Note: the PDK is modified. The flow below ran on ASAP7 with modified .lib files, in which the cells' delays, pin capacitances and power were randomly rescaled. The results are therefore not those of the original ASAP7. The other PDK files (.lef, .gds, wire RC) are unchanged.

`src/rtl/muldiv_unit.sv`:
```
// Iterative RV32M multiply/divide unit: shift-add multiply and restoring divide
// on operand magnitudes, XLEN iterations, with sign correction in a final cycle.
module muldiv_unit #(
  parameter int XLEN = 32
) (
  input  logic            clk,
  input  logic            rst,
  input  logic            start,
  input  logic [2:0]      funct3,
  input  logic [XLEN-1:0] op_a,
  input  logic [XLEN-1:0] op_b,
  output logic            busy,
  output logic            done,
  output logic [XLEN-1:0] result,
  output logic [1:0]      dbg_state
);

  // Handshake: start is taken on a rising edge only while busy=0; done is a
  // one-cycle pulse with result valid in that same cycle and held afterwards.
  typedef enum logic [1:0] {
    S_IDLE   = 2'd0,
    S_CALC   = 2'd1,
    S_FINISH = 2'd2
  } state_t;

  localparam int CNT_W = $clog2(XLEN);
  localparam logic [CNT_W-1:0] CNT_LAST = CNT_W'(XLEN - 1);
  localparam logic [CNT_W-1:0] CNT_ONE  = CNT_W'(1);
  localparam logic [XLEN-1:0]  ONE      = XLEN'(1);
  localparam logic [2*XLEN-1:0] ONE2    = (2*XLEN)'(1);

  state_t              r_state;
  logic [2:0]          r_op;
  logic [XLEN-1:0]     r_a_mag;
  logic [XLEN-1:0]     r_b_mag;
  logic                r_a_neg;
  logic                r_b_neg;
  logic                r_b_zero;
  logic [CNT_W-1:0]    r_cnt;
  logic [2*XLEN-1:0]   r_prod;
  logic [XLEN-1:0]     r_quo;
  logic [XLEN-1:0]     r_rem;
  logic [XLEN-1:0]     r_result;
  logic                r_done;

  logic                w_a_signed;
  logic                w_b_signed;
  logic                w_a_neg;
  logic                w_b_neg;
  logic [XLEN-1:0]     w_a_mag;
  logic [XLEN-1:0]     w_b_mag;
  logic [XLEN:0]       w_mul_add;
  logic [XLEN:0]       w_mul_sum;
  logic [2*XLEN-1:0]   w_prod_next;
  logic [XLEN:0]       w_div_shift;
  logic [XLEN-1:0]     w_div_diff;
  logic                w_div_ge;
  logic                w_res_neg;
  logic [2*XLEN-1:0]   w_prod_signed;
  logic [XLEN-1:0]     w_quo_signed;
  logic [XLEN-1:0]     w_rem_signed;
  logic [XLEN-1:0]     w_final;

  assign w_a_signed = (funct3 == 3'b001) || (funct3 == 3'b010) ||
                      (funct3 == 3'b100) || (funct3 == 3'b110);
  assign w_b_signed = (funct3 == 3'b001) || (funct3 == 3'b100) ||
                      (funct3 == 3'b110);
  assign w_a_neg    = w_a_signed & op_a[XLEN-1];
  assign w_b_neg    = w_b_signed & op_b[XLEN-1];
  assign w_a_mag    = w_a_neg ? (~op_a + ONE) : op_a;
  assign w_b_mag    = w_b_neg ? (~op_b + ONE) : op_b;

  // Multiplier sits in the low half and is consumed LSB-first as the sum shifts in.
  assign w_mul_add   = r_prod[0] ? {1'b0, r_a_mag} : '0;
  assign w_mul_sum   = {1'b0, r_prod[2*XLEN-1:XLEN]} + w_mul_add;
  assign w_prod_next = {w_mul_sum, r_prod[XLEN-1:1]};

  // w_div_shift is the 33-bit partial remainder; after a subtract it always fits XLEN bits.
  assign w_div_shift = {r_rem, r_quo[XLEN-1]};
  assign w_div_ge    = (w_div_shift >= {1'b0, r_b_mag});
  assign w_div_diff  = w_div_shift[XLEN-1:0] - r_b_mag;

  assign w_res_neg     = r_a_neg ^ r_b_neg;
  assign w_prod_signed = w_res_neg ? (~r_prod + ONE2) : r_prod;
  assign w_quo_signed  = r_b_zero  ? '1 : (w_res_neg ? (~r_quo + ONE) : r_quo);
  assign w_rem_signed  = r_a_neg   ? (~r_rem + ONE) : r_rem;

  always_comb begin
    w_final = '0;
    case (r_op)
      3'b000:                 w_final = w_prod_signed[XLEN-1:0];
      3'b001, 3'b010, 3'b011: w_final = w_prod_signed[2*XLEN-1:XLEN];
      3'b100, 3'b101:         w_final = w_quo_signed;
      default:                w_final = w_rem_signed;
    endcase
  end

  always_ff @(posedge clk or posedge rst) begin
    if (rst) begin
      r_state  <= S_IDLE;
      r_op     <= '0;
      r_a_mag  <= '0;
      r_b_mag  <= '0;
      r_a_neg  <= 1'b0;
      r_b_neg  <= 1'b0;
      r_b_zero <= 1'b0;
      r_cnt    <= '0;
      r_prod   <= '0;
      r_quo    <= '0;
      r_rem    <= '0;
      r_result <= '0;
      r_done   <= 1'b0;
    end else begin
      r_done <= 1'b0;
      case (r_state)
        S_IDLE: begin
          if (start) begin
            r_op     <= funct3;
            r_a_mag  <= w_a_mag;
            r_b_mag  <= w_b_mag;
            r_a_neg  <= w_a_neg;
            r_b_neg  <= w_b_neg;
            r_b_zero <= (op_b == '0);
            r_cnt    <= '0;
            r_prod   <= {{XLEN{1'b0}}, w_b_mag};
            r_quo    <= w_a_mag;
            r_rem    <= '0;
            r_state  <= S_CALC;
          end
        end
        S_CALC: begin
          r_prod <= w_prod_next;
          r_quo  <= {r_quo[XLEN-2:0], w_div_ge};
          r_rem  <= w_div_ge ? w_div_diff : w_div_shift[XLEN-1:0];
          if (r_cnt == CNT_LAST) begin
            r_state <= S_FINISH;
          end else begin
            r_cnt <= r_cnt + CNT_ONE;
          end
        end
        S_FINISH: begin
          r_result <= w_final;
          r_done   <= 1'b1;
          r_state  <= S_IDLE;
        end
        default: r_state <= S_IDLE;
      endcase
    end
  end

  assign busy      = (r_state != S_IDLE);
  assign done      = r_done;
  assign result    = r_result;
  assign dbg_state = r_state;

endmodule

```
`config.mk`:
```
export PLATFORM = asap7
export DESIGN_NAME = muldiv_unit
export DESIGN_NICKNAME = d
export VERILOG_FILES = /design/src/rtl/muldiv_unit.sv
export SDC_FILE = /design/constraint.sdc
export NUM_CORES = 1
export LEC_CHECK = 0
export BC_NLDM_LIB_FILES = /design/modified/asap7sc7p5t_AO_RVT_FF_nldm_211120.lib /design/modified/asap7sc7p5t_INVBUF_RVT_FF_nldm_220122.lib /design/modified/asap7sc7p5t_OA_RVT_FF_nldm_211120.lib /design/modified/asap7sc7p5t_SIMPLE_RVT_FF_nldm_211120.lib /design/modified/asap7sc7p5t_SEQ_RVT_FF_nldm_220123.lib
export BUFFER_PORTS_ARGS = -buffer_cell BUFx2_ASAP7_75t_R
export CAP_MARGIN = 20
export CELL_PAD_IN_SITES_DETAIL_PLACEMENT = 1
export CELL_PAD_IN_SITES_GLOBAL_PLACEMENT = 1
export CORE_MARGIN = 1
export CORE_UTILIZATION = 43
export CORNER = BC
export DETAILED_ROUTE_END_ITERATION = 16
export PLACE_DENSITY = 0.76
export SKIP_CTS_REPAIR_TIMING = 1
export SLEW_MARGIN = 20
export SYNTH_ARGS = -nofsm -noshare
export SYNTH_HDL_FRONTEND = slang
export SYNTH_SLANG_ARGS = --single-unit
```
`constraint.sdc`:
```
# times in ps, capacitances in fF
create_clock -name clk -period 650 [get_ports clk]
set_input_delay 32.5 -clock clk [delete_from_list [all_inputs] [get_ports clk]]
set_output_delay 32.5 -clock clk [all_outputs]
set_load 5 [all_outputs]
```
`asap7_excerpts/config.mk`:
```
# Some lines of asap7/config.mk
# A value set with ?= is a default, which the design's own settings replace.
export DONT_USE_CELLS          = *x1p*_ASAP7* *xp*_ASAP7*
export DONT_USE_CELLS          += SDF* ICG*
export IO_PLACER_H             ?= M4
export IO_PLACER_V             ?= M5
export MIN_ROUTING_LAYER       ?= M2
export MIN_CLK_ROUTING_LAYER   ?= M4
export MAX_ROUTING_LAYER       ?= M7
```
`asap7_excerpts/tech.lef`:
```
# Some lines of asap7/lef/asap7_tech_1x_201209.lef
LAYER M2
  TYPE ROUTING ;
  DIRECTION HORIZONTAL ;
  WIDTH 0.018 ;
  PITCH 0.045 0.036 ;
END M2
LAYER M3
  TYPE ROUTING ;
  DIRECTION VERTICAL ;
  PITCH 0.036 ;
  WIDTH 0.018 ;
END M3
LAYER M4
  TYPE ROUTING ;
  DIRECTION HORIZONTAL ;
  PITCH 0.048 ;
  WIDTH 0.024 ;
END M4
LAYER M5
  TYPE ROUTING ;
  DIRECTION VERTICAL ;
  PITCH 0.048 ;
  WIDTH 0.024 ;
END M5
LAYER M6
  TYPE ROUTING ;
  DIRECTION HORIZONTAL ;
  PITCH 0.064 ;
  WIDTH 0.032 ;
END M6
LAYER M7
  TYPE ROUTING ;
  DIRECTION VERTICAL ;
  PITCH 0.064 ;
  WIDTH 0.032 ;
  TYPE ROUTING ;
  DIRECTION VERTICAL ;
END M7
# Some lines of asap7/lef/asap7sc7p5t_28_R_1x_220121a.lef
SITE asap7sc7p5t
  CLASS CORE ;
  SIZE 0.054 BY 0.270 ;
END asap7sc7p5t
```
`asap7_excerpts/setRC.tcl`:
```
# Some lines of asap7/setRC.tcl
# Resistance in kohm and capacitance in fF, per um of wire. Final timing uses extracted values instead.
set_layer_rc -layer M2 -resistance 4.62311E-02 -capacitance 1.84542E-01
set_layer_rc -layer M3 -resistance 3.63251E-02 -capacitance 1.53955E-01
set_layer_rc -layer M4 -resistance 2.03083E-02 -capacitance 1.89434E-01
set_layer_rc -layer M5 -resistance 1.93005E-02 -capacitance 1.71593E-01
set_layer_rc -layer M6 -resistance 1.18619E-02 -capacitance 1.76146E-01
set_layer_rc -layer M7 -resistance 1.25311E-02 -capacitance 1.47030E-01
set_wire_rc -signal -resistance 3.23151E-02 -capacitance 1.73323E-01
set_wire_rc -clock -resistance 5.13971E-02 -capacitance 1.44549E-01
```
`asap7_excerpts/modified/cells.lib`:
```
/* modified .lib: these are not the original PDK's values */
/* Excerpt of the modified library that the flow read. Cells: for some kinds of gate, the type with
   the most total area after synthesis (run 1). Some cells of the worst setup path after synthesis
   (run 1) are included. Delay tables are given for some arcs of that path, cut to the rows and
   columns near its slews and loads. Of an arc's conditions, only those that set its delay on the
   path are kept. Further tables are examples, with their first few index points only. All files
   have the units and conditions of the first. Everything else is left out. */
/* /design/modified/asap7sc7p5t_AO_RVT_FF_nldm_211120.lib (modified) */
library (asap7sc7p5t_AO_RVT_FF_nldm_211120) {
  delay_model : table_lookup;
  capacitive_load_unit (1,ff);
  leakage_power_unit : "1pW";
  time_unit : "1ps";
  voltage_unit : "1V";
  nom_voltage : 0.77;
  lu_table_template (delay_template_7x7_x1) {
    variable_1 : input_net_transition;
    variable_2 : total_output_net_capacitance;
  }
  power_lut_template (power_template_7x7_x1) {
    variable_1 : input_transition_time;
    variable_2 : total_output_net_capacitance;
  }
  cell (AO21x1_ASAP7_75t_R) {
    area : 0.08748;
    leakage_power () {
      value : 101.699;
    }
    pin (Y) {
      direction : output;
      function : "(A1 * A2) + (B)";
      internal_power () {
        related_pin : "B";
        when : "(!A1 * !A2)";
        rise_power (power_template_7x7_x1) {
          index_1 ("5, 10");
          index_2 ("0.72, 1.44, 2.88");
          values ( \
            "0.125809, 0.131727, 0.13686", \
            "0.119768, 0.124638, 0.129951" \
          );
        }
      }
    }
    pin (A1) {
      direction : input;
      capacitance : 0.465006;
    }
    pin (A2) {
      direction : input;
      capacitance : 0.47563;
    }
    pin (B) {
      direction : input;
      capacitance : 0.475847;
    }
  }
  cell (AO32x1_ASAP7_75t_R) {
    area : 0.11664;
    pin (Y) {
      direction : output;
      function : "(A1 * A2 * A3) + (B1 * B2)";
      timing () {
        related_pin : "B2";
        timing_sense : positive_unate;
        timing_type : combinational;
        when : "(A1 * A2 * !A3 * B1)";
        cell_fall (delay_template_7x7_x1) {
          index_1 ("5, 10");
          index_2 ("1.44, 2.88");
          values ( \
            "14.9928, 17.6294", \
            "15.9048, 18.5349" \
          );
        }
      }
    }
    pin (A1) {
      direction : input;
      capacitance : 0.41695;
    }
    pin (A2) {
      direction : input;
      capacitance : 0.352303;
    }
    pin (A3) {
      direction : input;
      capacitance : 0.388086;
    }
    pin (B1) {
      direction : input;
      capacitance : 0.364432;
    }
    pin (B2) {
      direction : input;
      capacitance : 0.332317;
    }
  }
}
/* /design/modified/asap7sc7p5t_INVBUF_RVT_FF_nldm_220122.lib (modified) */
library (asap7sc7p5t_INVBUF_RVT_FF_nldm_211120) {
  lu_table_template (delay_template_7x7_x1) {
    variable_1 : input_net_transition;
    variable_2 : total_output_net_capacitance;
  }
  cell (BUFx2_ASAP7_75t_R) {
    area : 0.0729;
    leakage_power () {
      value : 208.749;
    }
    pin (Y) {
      direction : output;
      function : "A";
      timing () {
        related_pin : "A";
        timing_sense : positive_unate;
        timing_type : combinational;
        cell_rise (delay_template_7x7_x1) {
          index_1 ("5, 10");
          index_2 ("1.44, 2.88, 5.76");
          values ( \
            "8.72644, 10.2991, 13.0879", \
            "9.775, 11.3437, 14.1341" \
          );
        }
      }
    }
    pin (A) {
      direction : input;
      capacitance : 0.55396;
    }
  }
  cell (INVx1_ASAP7_75t_R) {
    area : 0.04374;
    leakage_power () {
      value : 53.8167;
    }
    pin (Y) {
      direction : output;
      function : "!A";
      timing () {
        related_pin : "A";
        timing_sense : negative_unate;
        timing_type : combinational;
        cell_rise (delay_template_7x7_x1) {
          index_1 ("10, 20, 40");
          index_2 ("1.44, 2.88");
          values ( \
            "10.0883, 14.4764", \
            "13.2878, 18.4854", \
            "17.6941, 24.6568" \
          );
        }
      }
    }
    pin (A) {
      direction : input;
      capacitance : 0.622182;
    }
  }
}
/* /design/modified/asap7sc7p5t_OA_RVT_FF_nldm_211120.lib (modified) */
library (asap7sc7p5t_OA_RVT_FF_nldm_211120) {
  lu_table_template (delay_template_7x7_x1) {
    variable_1 : input_net_transition;
    variable_2 : total_output_net_capacitance;
  }
  cell (OA211x2_ASAP7_75t_R) {
    area : 0.11664;
    pin (Y) {
      direction : output;
      function : "(A1 * B * C) + (A2 * B * C)";
      timing () {
        related_pin : "A1";
        timing_sense : positive_unate;
        timing_type : combinational;
        cell_fall (delay_template_7x7_x1) {
          index_1 ("10, 20");
          index_2 ("1.44, 2.88");
          values ( \
            "22.2129, 24.8707", \
            "24.2604, 26.9022" \
          );
        }
      }
    }
    pin (A1) {
      direction : input;
      capacitance : 0.579048;
    }
    pin (A2) {
      direction : input;
      capacitance : 0.610348;
    }
    pin (B) {
      direction : input;
      capacitance : 0.467608;
    }
    pin (C) {
      direction : input;
      capacitance : 0.478569;
    }
  }
  cell (OA21x2_ASAP7_75t_R) {
    area : 0.10206;
    leakage_power () {
      value : 273.488;
    }
    pin (Y) {
      direction : output;
      function : "(A1 * B) + (A2 * B)";
    }
    pin (A1) {
      direction : input;
      capacitance : 0.661642;
    }
    pin (A2) {
      direction : input;
      capacitance : 0.693884;
    }
    pin (B) {
      direction : input;
      capacitance : 0.680863;
    }
  }
}
/* /design/modified/asap7sc7p5t_SIMPLE_RVT_FF_nldm_211120.lib (modified) */
library (asap7sc7p5t_SIMPLE_RVT_FF_nldm_250407) {
  lu_table_template (delay_template_7x7) {
    variable_1 : input_net_transition;
    variable_2 : total_output_net_capacitance;
  }
  power_lut_template (power_template_7x7) {
    variable_1 : input_transition_time;
    variable_2 : total_output_net_capacitance;
  }
  cell (AND2x2_ASAP7_75t_R) {
    area : 0.08748;
    cell_leakage_power : 169.071;
    leakage_power () {
      value : 169.071;
    }
    pin (Y) {
      direction : output;
      function : "(A * B)";
      timing () {
        related_pin : "B";
        timing_sense : positive_unate;
        timing_type : combinational;
        cell_fall (delay_template_7x7) {
          index_1 ("5, 10");
          index_2 ("1.44, 2.88");
          values ( \
            "16.7153, 19.4071", \
            "18.6858, 21.3779" \
          );
        }
      }
    }
    pin (A) {
      direction : input;
      capacitance : 0.52594;
    }
    pin (B) {
      direction : input;
      capacitance : 0.53662;
    }
  }
  cell (FAx1_ASAP7_75t_R) {
    area : 0.20412;
    pin (CON) {
      direction : output;
      function : "(!A * !B) + (!A * !CI) + (!B * !CI)";
      timing () {
        related_pin : "B";
        timing_sense : negative_unate;
        timing_type : combinational;
        when : "(A * !CI)";
        cell_fall (delay_template_7x7) {
          index_1 ("10, 20");
          index_2 ("1.44, 2.88, 5.76");
          values ( \
            "11.306, 15.3276, 23.2213", \
            "13.2937, 17.3513, 25.2795" \
          );
        }
      }
    }
    pin (SN) {
      direction : output;
      function : "(A * B * !CI) + (A * !B * CI) + (!A * B * CI) + (!A * !B * !CI)";
    }
    pin (A) {
      direction : input;
      capacitance : 1.92068;
    }
    pin (B) {
      direction : input;
      capacitance : 2.10746;
    }
    pin (CI) {
      direction : input;
      capacitance : 1.55221;
    }
  }
  cell (MAJx2_ASAP7_75t_R) {
    area : 0.13122;
    cell_leakage_power : 232.994;
    leakage_power () {
      value : 232.994;
    }
    pin (Y) {
      direction : output;
      function : "(A * B) + (A * C) + (B * C)";
    }
    pin (A) {
      direction : input;
      capacitance : 0.620484;
    }
    pin (B) {
      direction : input;
      capacitance : 1.17566;
    }
    pin (C) {
      direction : input;
      capacitance : 1.01244;
    }
  }
  cell (NAND2x1_ASAP7_75t_R) {
    area : 0.08748;
    cell_leakage_power : 139.474;
    leakage_power () {
      value : 139.474;
    }
    pin (Y) {
      direction : output;
      function : "(!A) + (!B)";
      timing () {
        related_pin : "A";
        timing_sense : negative_unate;
        timing_type : combinational;
        cell_rise (delay_template_7x7) {
          index_1 ("5, 10");
          index_2 ("0.72, 1.44, 2.88");
          values ( \
            "5.42846, 6.83004, 9.55451", \
            "6.57579, 7.98574, 10.7288" \
          );
        }
      }
    }
    pin (A) {
      direction : input;
      capacitance : 0.798445;
    }
    pin (B) {
      direction : input;
      capacitance : 0.799607;
    }
  }
  cell (NOR2x1_ASAP7_75t_R) {
    area : 0.08748;
    cell_leakage_power : 83.9474;
    leakage_power () {
      value : 83.9474;
    }
    pin (Y) {
      direction : output;
      function : "(!A * !B)";
      timing () {
        related_pin : "A";
        timing_sense : negative_unate;
        timing_type : combinational;
        cell_rise (delay_template_7x7) {
          index_1 ("5, 10, 20");
          index_2 ("0.72, 1.44, 2.88");
          values ( \
            "4.53052, 5.7919, 8.25898", \
            "5.3443, 6.64594, 9.12536", \
            "6.39271, 7.94462, 10.6997" \
          );
        }
      }
    }
    pin (A) {
      direction : input;
      capacitance : 1.10033;
    }
    pin (B) {
      direction : input;
      capacitance : 1.11523;
    }
  }
  cell (OR3x1_ASAP7_75t_R) {
    area : 0.08748;
    cell_leakage_power : 91.0084;
    leakage_power () {
      value : 91.0084;
    }
    pin (Y) {
      direction : output;
      function : "(A) + (B) + (C)";
    }
    pin (A) {
      direction : input;
      capacitance : 0.647158;
    }
    pin (B) {
      direction : input;
      capacitance : 0.607055;
    }
    pin (C) {
      direction : input;
      capacitance : 0.639805;
    }
  }
  cell (OR4x1_ASAP7_75t_R) {
    area : 0.10206;
    pin (Y) {
      direction : output;
      function : "(A) + (B) + (C) + (D)";
      timing () {
        related_pin : "D";
        timing_sense : positive_unate;
        timing_type : combinational;
        cell_fall (delay_template_7x7) {
          index_1 ("10, 20, 40, 80");
          index_2 ("0.72, 1.44");
          values ( \
            "26.2724, 29.148", \
            "27.7786, 30.6621", \
            "30.1552, 33.0999", \
            "33.5614, 36.5843" \
          );
        }
      }
    }
    pin (A) {
      direction : input;
      capacitance : 0.650361;
    }
    pin (B) {
      direction : input;
      capacitance : 0.607509;
    }
    pin (C) {
      direction : input;
      capacitance : 0.606211;
    }
    pin (D) {
      direction : input;
      capacitance : 0.624139;
    }
  }
  cell (TIEHIx1_ASAP7_75t_R) {
    area : 0.04374;
    cell_leakage_power : 1.9632;
    leakage_power () {
      value : 1.9632;
    }
    pin (H) {
      direction : output;
      function : "1";
    }
  }
  cell (XNOR2x2_ASAP7_75t_R) {
    area : 0.16038;
    cell_leakage_power : 280.944;
    leakage_power () {
      value : 280.944;
    }
    pin (Y) {
      direction : output;
      function : "(A * B) + (!A * !B)";
      timing () {
        related_pin : "B";
        timing_sense : non_unate;
        timing_type : combinational;
        cell_rise (delay_template_7x7) {
          index_1 ("5, 10");
          index_2 ("1.44, 2.88");
          values ( \
            "21.2944, 23.6812", \
            "22.8354, 25.2148" \
          );
        }
      }
      internal_power () {
        related_pin : "B";
        rise_power (power_template_7x7) {
          index_1 ("5, 10");
          index_2 ("1.44, 2.88");
          values ( \
            "0.896882, 0.911036", \
            "0.888314, 0.901621" \
          );
        }
      }
    }
    pin (A) {
      direction : input;
      capacitance : 0.887437;
    }
    pin (B) {
      direction : input;
      capacitance : 0.831759;
    }
  }
}
/* /design/modified/asap7sc7p5t_SEQ_RVT_FF_nldm_220123.lib (modified) */
library (asap7sc7p5t_SEQ_RVT_FF_nldm_220123) {
  lu_table_template (delay_template_7x7) {
    variable_1 : input_net_transition;
    variable_2 : total_output_net_capacitance;
  }
  power_lut_template (passive_power_template_7x1) {
    variable_1 : input_transition_time;
  }
  cell (DFFASRHQNx1_ASAP7_75t_R) {
    area : 0.37908;
    leakage_power () {
      value : 238.339;
    }
    pin (QN) {
      direction : output;
      function : "IQN";
      timing () {
        related_pin : "CLK";
        timing_sense : non_unate;
        timing_type : rising_edge;
        cell_fall (delay_template_7x7) {
          index_1 ("5, 10, 20");
          index_2 ("1.44, 2.88");
          values ( \
            "39.2275, 45.3539", \
            "40.7186, 46.8457", \
            "43.4307, 49.5661" \
          );
        }
      }
    }
    pin (CLK) {
      direction : input;
      capacitance : 0.483026;
      internal_power () {
        when : "(!D * !RESETN * !SETN * !QN)";
        rise_power (passive_power_template_7x1) {
          index_1 ("5, 10");
          values ( \
            "0.324465, 0.31977" \
          );
        }
      }
    }
    pin (D) {
      direction : input;
      capacitance : 0.598492;
    }
    pin (RESETN) {
      direction : input;
      capacitance : 0.770793;
    }
    pin (SETN) {
      direction : input;
      capacitance : 1.11788;
    }
    ff (IQN,IQNN) {
      clear : "!SETN";
      clocked_on : "CLK";
      next_state : "!D";
      preset : "!RESETN";
    }
  }
}
```
# results with the modified .lib
The excerpt's cells in the synthesized netlist (run 1)
instances and area
  cell              number  area (um^2)
  DFFASRHQNx1       238     90.221
  XNOR2x2           228     36.567
  AO21x1            212     18.546
  BUFx2             215     15.674
  OA21x2            153     15.615
  AND2x2            143     12.510
  NAND2x1           119     10.410
  AO32x1            78      9.098
  OR3x1             94      8.223
  INVx1             175     7.654
  NOR2x1            78      6.823
  OA211x2           46      5.365
  OR4x1             37      3.776
  MAJx2             28      3.674
  FAx1              2       0.408
  TIEHIx1           1       0.044
  other types (30)  644     79.242
  total             2491    323.851

Slew, load and delay along the worst setup path after synthesis (run 1)
Ideal clock, no wire load.

start of the path
  path kind = flip-flop to flip-flop
  clock arrival at the launching flip-flop = 0.0 ps

arc by arc
  cell         pins     edge in and out  input slew (ps)  fanout  output load (fF)  cell delay (ps)
  DFFASRHQNx1  CLK->QN  rise->fall       0.0              2       1.56              38.3
  BUFx2        A->Y     fall->fall       19.1             10      6.65              17.0
  BUFx2        A->Y     fall->fall       13.3             10      8.91              17.6
  BUFx2        A->Y     fall->fall       16.9             10      8.54              18.0
  BUFx2        A->Y     fall->fall       16.4             10      6.80              16.5
  BUFx2        A->Y     fall->fall       13.5             10      8.40              17.2
  BUFx2        A->Y     fall->fall       16.1             10      7.53              17.1
  BUFx2        A->Y     fall->fall       14.7             10      8.92              17.9
  OR3x1        A->Y     fall->fall       17.0             2       1.18              22.9
  INVx1        A->Y     fall->rise       10.9             1       2.10              12.4
  FAx1         B->CON   rise->fall       17.5             5       2.91              16.9
  OR4x1        D->Y     fall->fall       26.1             1       0.67              28.3
  OA21x2       B->Y     fall->fall       10.1             2       1.25              13.2
  AO211x2      A2->Y    fall->fall       7.2              3       1.79              11.7
  AO32x1       B2->Y    fall->fall       5.5              3       1.94              16.0
  AO21x1       A2->Y    fall->fall       9.3              1       0.55              9.1
  BUFx2        A->Y     fall->fall       4.1              5       4.78              12.1
  OA211x2      A1->Y    fall->fall       10.2             2       1.01              21.5
  AND2x2       B->Y     fall->fall       9.7              1       0.75              17.3
  XNOR2x2      B->Y     fall->rise       6.8              1       0.39              20.1
  AO32x1       A3->Y    rise->rise       6.2              1       0.55              10.7
  BUFx2        A->Y     rise->rise       5.8              1       0.60              8.0

at the end point
  data arrival time = 379.6 ps
  required time = 636.0 ps
  setup slack = 256.4 ps

# results with the modified .lib
==> flow_summary.json, run 1 <==
{
  "clock_insertion_delay_at_the_later_pin_of_the_skew_report_ps": 46,
  "tns_ps": 0,
  "stdcell_area_um2": 342,
  "clock_skew_ps": 6.18,
  "outcome": "completed",
  "num_rows": 101,
  "start_util_pct": 43.4,
  "post_synth_num_cell_types": 46,
  "postSynthRegisterBits": 238,
  "first_iter_violations": 768,
  "drc": 0,
  "synthCells": 2491,
  "critPathCaptureType": "flop",
  "tritoncts": "built",
  "fraction_of_the_yosys_area_taken_by_sequential_cells_pct": 27.9,
  "drv.max_cap_violation_count": 0,
  "crit_path_frequent_cell": "OA211x2",
  "period_minus_slack_ps": 427,
  "synthesis.area_um2": 324,
  "port-buffer-count": 105,
  "first_pass_iteration_count_of_the_detailed_router": 4,
  "post_route_cells_drive_above_1_share_pct": 35.0,
  "timing.final.setup_violations": 0,
  "final_core_density_pct": 45.8,
  "synth_area_per_cell_um2": 0.130,
  "ant_nets": 0,
  "dp_worst_slack_ps": 242,
  "totalWireLength_um": 9230,
  "rsz0062_at_grt": "false",
  "placedCellCount": 2882,
  "cell_chain_critical_path": "NAND2x1 -> INVx1 -> OA211x2 -> OA211x2 -> OA211x2 -> AOI21x1",
  "clock_net_sink_count": 238,
  "dieArea_um2": 867,
  "postPlaceCellArea_um2": 335,
  "final_cell_mix": "DFFASRHQNx1 (238), TIEHIx1 (238), XNOR2x2 (228)",
  "holdCritPathClass": "input pin to flop",
  "nets": 2723,
  "numCtsBuffers": 16,
  "maximum_cell_stage_delay_along_the_critical_path_ps": 122,
  "grt.total_usage_pct": 12.4,
  "worstMarginPinSlew_ps": 230,
  "final-max-slew-violation-count": 0,
  "final-instance-count-excl-fill": 2914,
  "post-layout-total-power_mw": 5.73,
  "worst_hold_slack_ps": 3.28,
  "path_class": "flop to flop",
  "vias_in_the_first_global_route": 22500,
  "start_kind": "flop",
  "core_um2": 747,
  "period_share_pct": 65.7,
  "p_leak_nw": 342,
  "arrival_ps": 459,
  "ir_drop_v": 0.00435,
  "grt_max_degree": 132,
  "crit_slowest_cell": "INVx1",
  "cp_data_required_time_ps": 682,
  "hold_viol_final": 0,
  "grt_pass1_wl_um": 13500,
  "flow.area_growth_from_synthesis_pct": 5.65,
  "power-per-cell-area_nw_per_um2": 16800,
  "cts_root_buf": "BUFx8",
  "overall_die_width_um": 29.4,
  "htree_levels": 1,
  "vias": 25400,
  "yosys_warnings": 1,
  "die_height_um": 29.4,
  "post_drt_wl_per_cell_um": 3.17,
  "final_critical_path_setup_slack_ps": 223,
  "pin_count": 106,
  "detailedPlacementHpwl_um": 6970,
  "gp_congestion": 0.636,
  "max_freq_ghz": 2.34,
  "antenna_cells_inserted": 0,
  "critPathMaxFanout": 34,
  "cts_buffer_depth": 3,
  "worst_slew_margin_rel_pct": 28.2,
  "cts.reportedPaths.clkPinSlew_ps": 10,
  "grt-ovfl-total": 0,
  "vias_per_inst": 8.73
}
## synthesized netlist by cell type, drive strengths merged
cell type  instances  area, µm²
DFFASRHQN        238       90.2
XNOR2            231       37.1
BUF              218       16.1
AO21             212       18.5
INV              175       7.65
OA21             153       15.6
AND2             143       12.5
NAND2            119       10.4
AND3             106       9.39
OR3               94       8.22
OR2               82       7.17
AO32              78       9.10
NOR2              78       6.82
AND4              63       6.44
AOI21             62       7.23
OAI21             61       7.12
XOR2              50       8.02
OA211             46       5.37
OR4               37       3.78
AO221             31       4.52
MAJ               28       3.67
AND5              26       4.26
AO22              24       3.15
OAI22             24       3.50
AOI22             19       2.77
NAND3             19       3.05
OA222             14       2.45
AOI211            13       2.27
OA22              12       1.75
OR5               10       1.17
NOR3               6      0.962
AO31               3      0.700
AO33               3      0.437
AOI221             3      0.612
AO211              2      0.467
FA                 2      0.408
OA31               2      0.437
OA33               2      0.292
AO222              1      0.175
TIEHI              1     0.0437
## layout make-up
class / count / area [µm²]
sequential: 238 / 90.2
fill: 4915 / 404
inverter: 175 / 7.68
tap: 253 / 7.38
clock inverter: 9 / 1.12
timing repair buffer: 123 / 9.90
tie: 238 / 10.4
multi-input combinational: 1859 / 210
clock buffer: 19 / 5.42
## critical path, delay by kind of cell, from the launching register on
family,cells,cell delay (ps)
AO/OA/AOI/OAI,4,125
buffers and inverters,1,122
flip-flops,1,74
AND/OR/NAND/NOR,1,68
## path summary, 6_finish.rpt
path	endpoint	slack (ps)	cells after the start	startpoint
worst min register to register	result[27]$_DFFE_PP0P_	33	1	result[27]$_DFFE_PP0P_
worst max register to register	result[15]$_DFFE_PP0P_	223	6	dbg_state[0]$_DFFE_PP0P_
worst min-delay path	r_b_mag[0]$_DFFE_PP0P_	3	2	op_b[0]
worst max-delay path	result[15]$_DFFE_PP0P_	223	6	dbg_state[0]$_DFFE_PP0P_
min in group asynchronous	r_b_mag[25]$_DFFE_PP0P_	9	2	rst
max in group asynchronous	r_quo[15]$_DFFE_PP0P_	521	3	rst
## kinds of logic after synthesis
family / after synthesis / synth area share (%)
xor+xnor: 281 / 13.9
other cells: 1 / 0.0135
buf+inv: 393 / 7.32
flops: 238 / 27.9
simple gates: 783 / 22.9
compound gates: 765 / 26.7
fa+ha+maj: 30 / 1.26
## registers in the layout, indices dropped and copies added (netlist names)
register / count
r_op: 3
r_b_mag: 32
r_prod: 64
dbg_state: 2
r_quo: 32
done: 1
r_cnt: 5
r_a_neg: 1
r_rem: 32
r_b_zero: 1
r_a_mag: 32
r_b_neg: 1
result: 32
## metal layers
layer | up-vias | routed length [µm] | track usage [%]
M5 | 0 | 128 | 1.44
M2 | 14800 | 3600 | 30.7
M4 | 106 | 1030 | 3.08
M3 | 1618 | 4470 | 25.1
M6 | 0 | 0 | 0
M7 | - | 0 | 0
M1 | 8915 | - | -
## report_power, final
| group | internal [mW] | switching (mW) |
|---|---|---|
| combinational | 1.96 | 1.86 |
| sequential | 0.953 | 0.541 |
| clock | 0.198 | 0.225 |
(Power assumes the default switching activity.)
==> run 2, diff against run 1 <==
--- a/config.mk
+++ b/config.mk
@@ -5,6 +5,7 @@
 export SDC_FILE = /design/constraint.sdc
 export NUM_CORES = 1
 export LEC_CHECK = 0
+export ABC_AREA = 1
 export BC_NLDM_LIB_FILES = /design/modified/asap7sc7p5t_AO_RVT_FF_nldm_211120.lib /design/modified/asap7sc7p5t_INVBUF_RVT_FF_nldm_220122.lib /design/modified/asap7sc7p5t_OA_RVT_FF_nldm_211120.lib /design/modified/asap7sc7p5t_SIMPLE_RVT_FF_nldm_211120.lib /design/modified/asap7sc7p5t_SEQ_RVT_FF_nldm_220123.lib
 export BUFFER_PORTS_ARGS = -buffer_cell BUFx2_ASAP7_75t_R
 export CAP_MARGIN = 20
@@ -14,7 +15,7 @@
 export CORE_UTILIZATION = 43
 export CORNER = BC
 export DETAILED_ROUTE_END_ITERATION = 16
-export PLACE_DENSITY = 0.76
+export PLACE_DENSITY = 0.79
 export SKIP_CTS_REPAIR_TIMING = 1
 export SLEW_MARGIN = 20
 export SYNTH_ARGS = -nofsm -noshare
==> constraint.sdc (replaced) <==
# times in ps, capacitances in fF
create_clock -name clk -period 360 [get_ports clk]
set_input_delay 18 -clock clk [delete_from_list [all_inputs] [get_ports clk]]
set_output_delay 18 -clock clk [all_outputs]
set_load 5 [all_outputs]
# results with the modified .lib
==> flow_summary.json, run 2 <==
{
  "synthesis.area_um2": 383,
  "holdCritPathClass": "input pin to flop",
  "m2_length_um": 4190,
  "m3_wirelength_um": 5250,
  "ir_drop_v": 0.00719,
  "grt_pass1_wl_um": 15700,
  "totalWireLength_um": 10800,
  "clock_insertion_delay_at_the_later_pin_of_the_skew_report_ps": 49,
  "first_pass_iteration_count_of_the_detailed_router": 4,
  "start_kind": "flop",
  "htree_levels": 1,
  "worst_path_dominant_cell_family": "buffers and inverters",
  "rsz0062_at_grt": "false",
  "cts.reportedPaths.clkPinSlew_ps": 13,
  "clock_net_sink_count": 238,
  "worst_hold_slack_ps": 0.309,
  "outcome": "completed",
  "regMostFlops": "r_prod",
  "max_freq_ghz": 3.03,
  "grt_max_degree": 115,
  "cell_chain_critical_path": "BUFx6f -> INVx4 -> NAND3x1 -> NAND2x1 -> NOR2x1 -> NAND2x2 -> INVx1 -> AOI21x1 -> AOI21x1 -> OAI21x1 -> NAND2x1 -> NAND2x1 -> NAND2x1 -> NAND2x2",
  "p_leak_nw": 380,
  "crit_slowest_cell": "INVx4",
  "ant_nets": 0,
  "post_drt_wl_per_cell_um": 2.73,
  "power-per-cell-area_nw_per_um2": 26000,
  "cell_types_occupying_the_most_area_after_synthesis": "DFFASRHQNx1 (24%), NAND2x1 (14%), AOI21x1 (11%)",
  "dp_worst_slack_ps": 103,
  "antenna_cells_inserted": 0,
  "cts_root_buf": "BUFx8",
  "synth_async_sr_flop_share_pct": 100,
  "port-buffer-count": 105,
  "routed-wl-m4_um": 1230,
  "maximum_cell_stage_delay_along_the_critical_path_ps": 66,
  "tritoncts": "built",
  "synth_area_per_cell_um2": 0.116,
  "path_buf_inv": 3,
  "vias_in_the_first_global_route": 26500,
  "final_cell_mix": "NAND2x1 (617), NOR2x1 (475), INVx1 (442)",
  "worstMarginPinSlew_ps": 245,
  "timing.final.setup_violations": 0,
  "period_minus_slack_ps": 330,
  "postSynthRegisterBits": 238,
  "tns_ps": 0,
  "detailedPlacementHpwl_um": 8610,
  "arrival_ps": 361,
  "first_iter_violations": 578,
  "final_critical_path_setup_slack_ps": 29.9,
  "most_common_library_cell_in_the_layout_ignoring_fill_and_taps": "NAND2x1",
  "pin_count": 106,
  "yosys.area.top_type": "DFFASRHQNx1",
  "numCtsBuffers": 17,
  "period_share_pct": 91.7,
  "hold_viol_final": 0,
  "grt.total_usage_pct": 12.5,
  "flow.area_growth_from_synthesis_pct": 8.22,
  "die_height_um": 31.9,
  "crit_path_frequent_cell": "NAND2x1",
  "synthCells": 3309,
  "nets": 3747,
  "yosys_most_used_dff": "DFFASRHQNx1",
  "critPathMaxFanout": 39,
  "dieArea_um2": 1010,
  "grt-ovfl-total": 0,
  "cp_data_required_time_ps": 391,
  "path_class": "flop to flop",
  "post_synth_num_cell_types": 46,
  "synthMostInstantiatedCell": "NAND2x1",
  "portion_of_synthesized_cell_area_occupied_by_the_leading_cell_type_pct": 23.5,
  "final-max-slew-violation-count": 0,
  "drc": 0,
  "vias_per_inst": 7.54,
  "start_util_pct": 43.3,
  "ys_top_cells_by_count": "NAND2x1 (617), NOR2x1 (476), INVx1 (444), AOI21x1 (358), AO21x1 (241)",
  "core_um2": 885,
  "cts_buffer_depth": 3,
  "fraction_of_the_yosys_area_taken_by_sequential_cells_pct": 23.5,
  "critPathCaptureType": "flop",
  "vias": 29900,
  "final-instance-count-excl-fill": 3961,
  "post_route_cells_drive_above_1_share_pct": 17.9,
  "worst_slew_margin_rel_pct": 23.3,
  "yosys_warnings": 1,
  "largest_register_ff_count": 64,
  "gp_congestion": 0.615,
  "drv.max_cap_violation_count": 0,
  "overall_die_width_um": 31.9,
  "clock_skew_ps": 7.48,
  "num_rows": 110,
  "placedCellCount": 3809
}
-- run 2: changes by cell type in the layout (fill, tap and decap cells not counted), moves of 54 or more --
| cell | delta |
|---|---|
| AND2x2 | -111 |
| AND3x1 | -68 |
| AOI21x1 | +296 |
| BUFx2 | +122 |
| INVx1 | +268 |
| NAND2x1 | +498 |
| NAND2x2 | +57 |
| NOR2x1 | +397 |
| NOR3x1 | +54 |
| OA21x2 | -118 |
| OR2x2 | -55 |
| OR3x1 | -90 |
| XNOR2x2 | -215 |
-- run 2: worst reg2reg max path: cells and delay by family, from the launching register on --
kind	cells	stage delay [ps]
compound gates	3	29
buf+inv	3	143
flops	1	47
simple gates	8	96
-- run 2: final timing paths --
path,startpoint,end,slack (ps),cells after the start
worst max-delay path,r_prod[0]$_DFFE_PP0P_,r_prod[62]$_DFFE_PP0P_,30,14
worst min-delay path,op_a[5],r_quo[5]$_DFFE_PP0P_,0.3,5
worst max register to register,r_prod[0]$_DFFE_PP0P_,r_prod[62]$_DFFE_PP0P_,30,14
min in group asynchronous,rst,r_prod[38]$_DFFE_PP0P_,5,6
max in group asynchronous,rst,r_b_mag[17]$_DFFE_PP0P_,267,6
worst min register to register,result[4]$_DFFE_PP0P_,result[4]$_DFFE_PP0P_,39,1
-- run 2: per-stage QoR --
| stage | util, % | cell area [µm²] | total power, mW |
|---|---|---|---|
| floorplan | - | 394 | 9.03 |
| global placement | 45.1 | 399 | 9.84 |
| detailed placement | 45.1 | 399 | 9.91 |
| CTS | 45.8 | 406 | 10.7 |
| global route | 46.8 | 415 | 11.2 |
| finish | 46.8 | 415 | 10.8 |
-- run 2: cell families (layout without fill, tap and decap cells) --
logic type                 after synthesis  after routing  share of synthesized area [%]
AOI/OAI and AO/OA                      883            883                           25.7
xor gates and xnor gates               110            110                           4.66
buffers and inverters                  649            788                           9.55
other                                    1            238                         0.0114
DFF                                    238            238                           23.5
adders and majority gates               14             14                          0.517
and+or+nand+nor                       1414           1414                           36.0
-- run 2: layout make-up --
type / instances / area [µm²]
Tie cell: 238 / 10.4
Tap cell: 276 / 8.05
Fill cell: 6338 / 471
Inverter: 502 / 23.2
Timing Repair Buffer: 257 / 19.5
Clock inverter: 9 / 1.44
Multi-Input combinational cell: 2421 / 256
Sequential cell: 238 / 90.2
Clock buffer: 20 / 5.44
-- run 2: routing by layer --
metal | vias up | track usage (%) | share of wire [%]
M1 | 11000 | - | -
M2 | 17000 | 31.8 | 39
M3 | 1704 | 25.3 | 49
M4 | 115 | 2.46 | 11
M5 | 0 | 1.20 | 1.4
M6 | 0 | 0 | 0
M7 | - | 0 | 0
-- run 2: report_power, final --
group / internal (mW) / leakage (nW) / switching (mW)
registers: 1.65 / 33.7 / 0.748
clock network: 0.359 / 14.4 / 0.423
logic: 2.79 / 332 / 4.83
total: 4.80 / 380 / 6.00
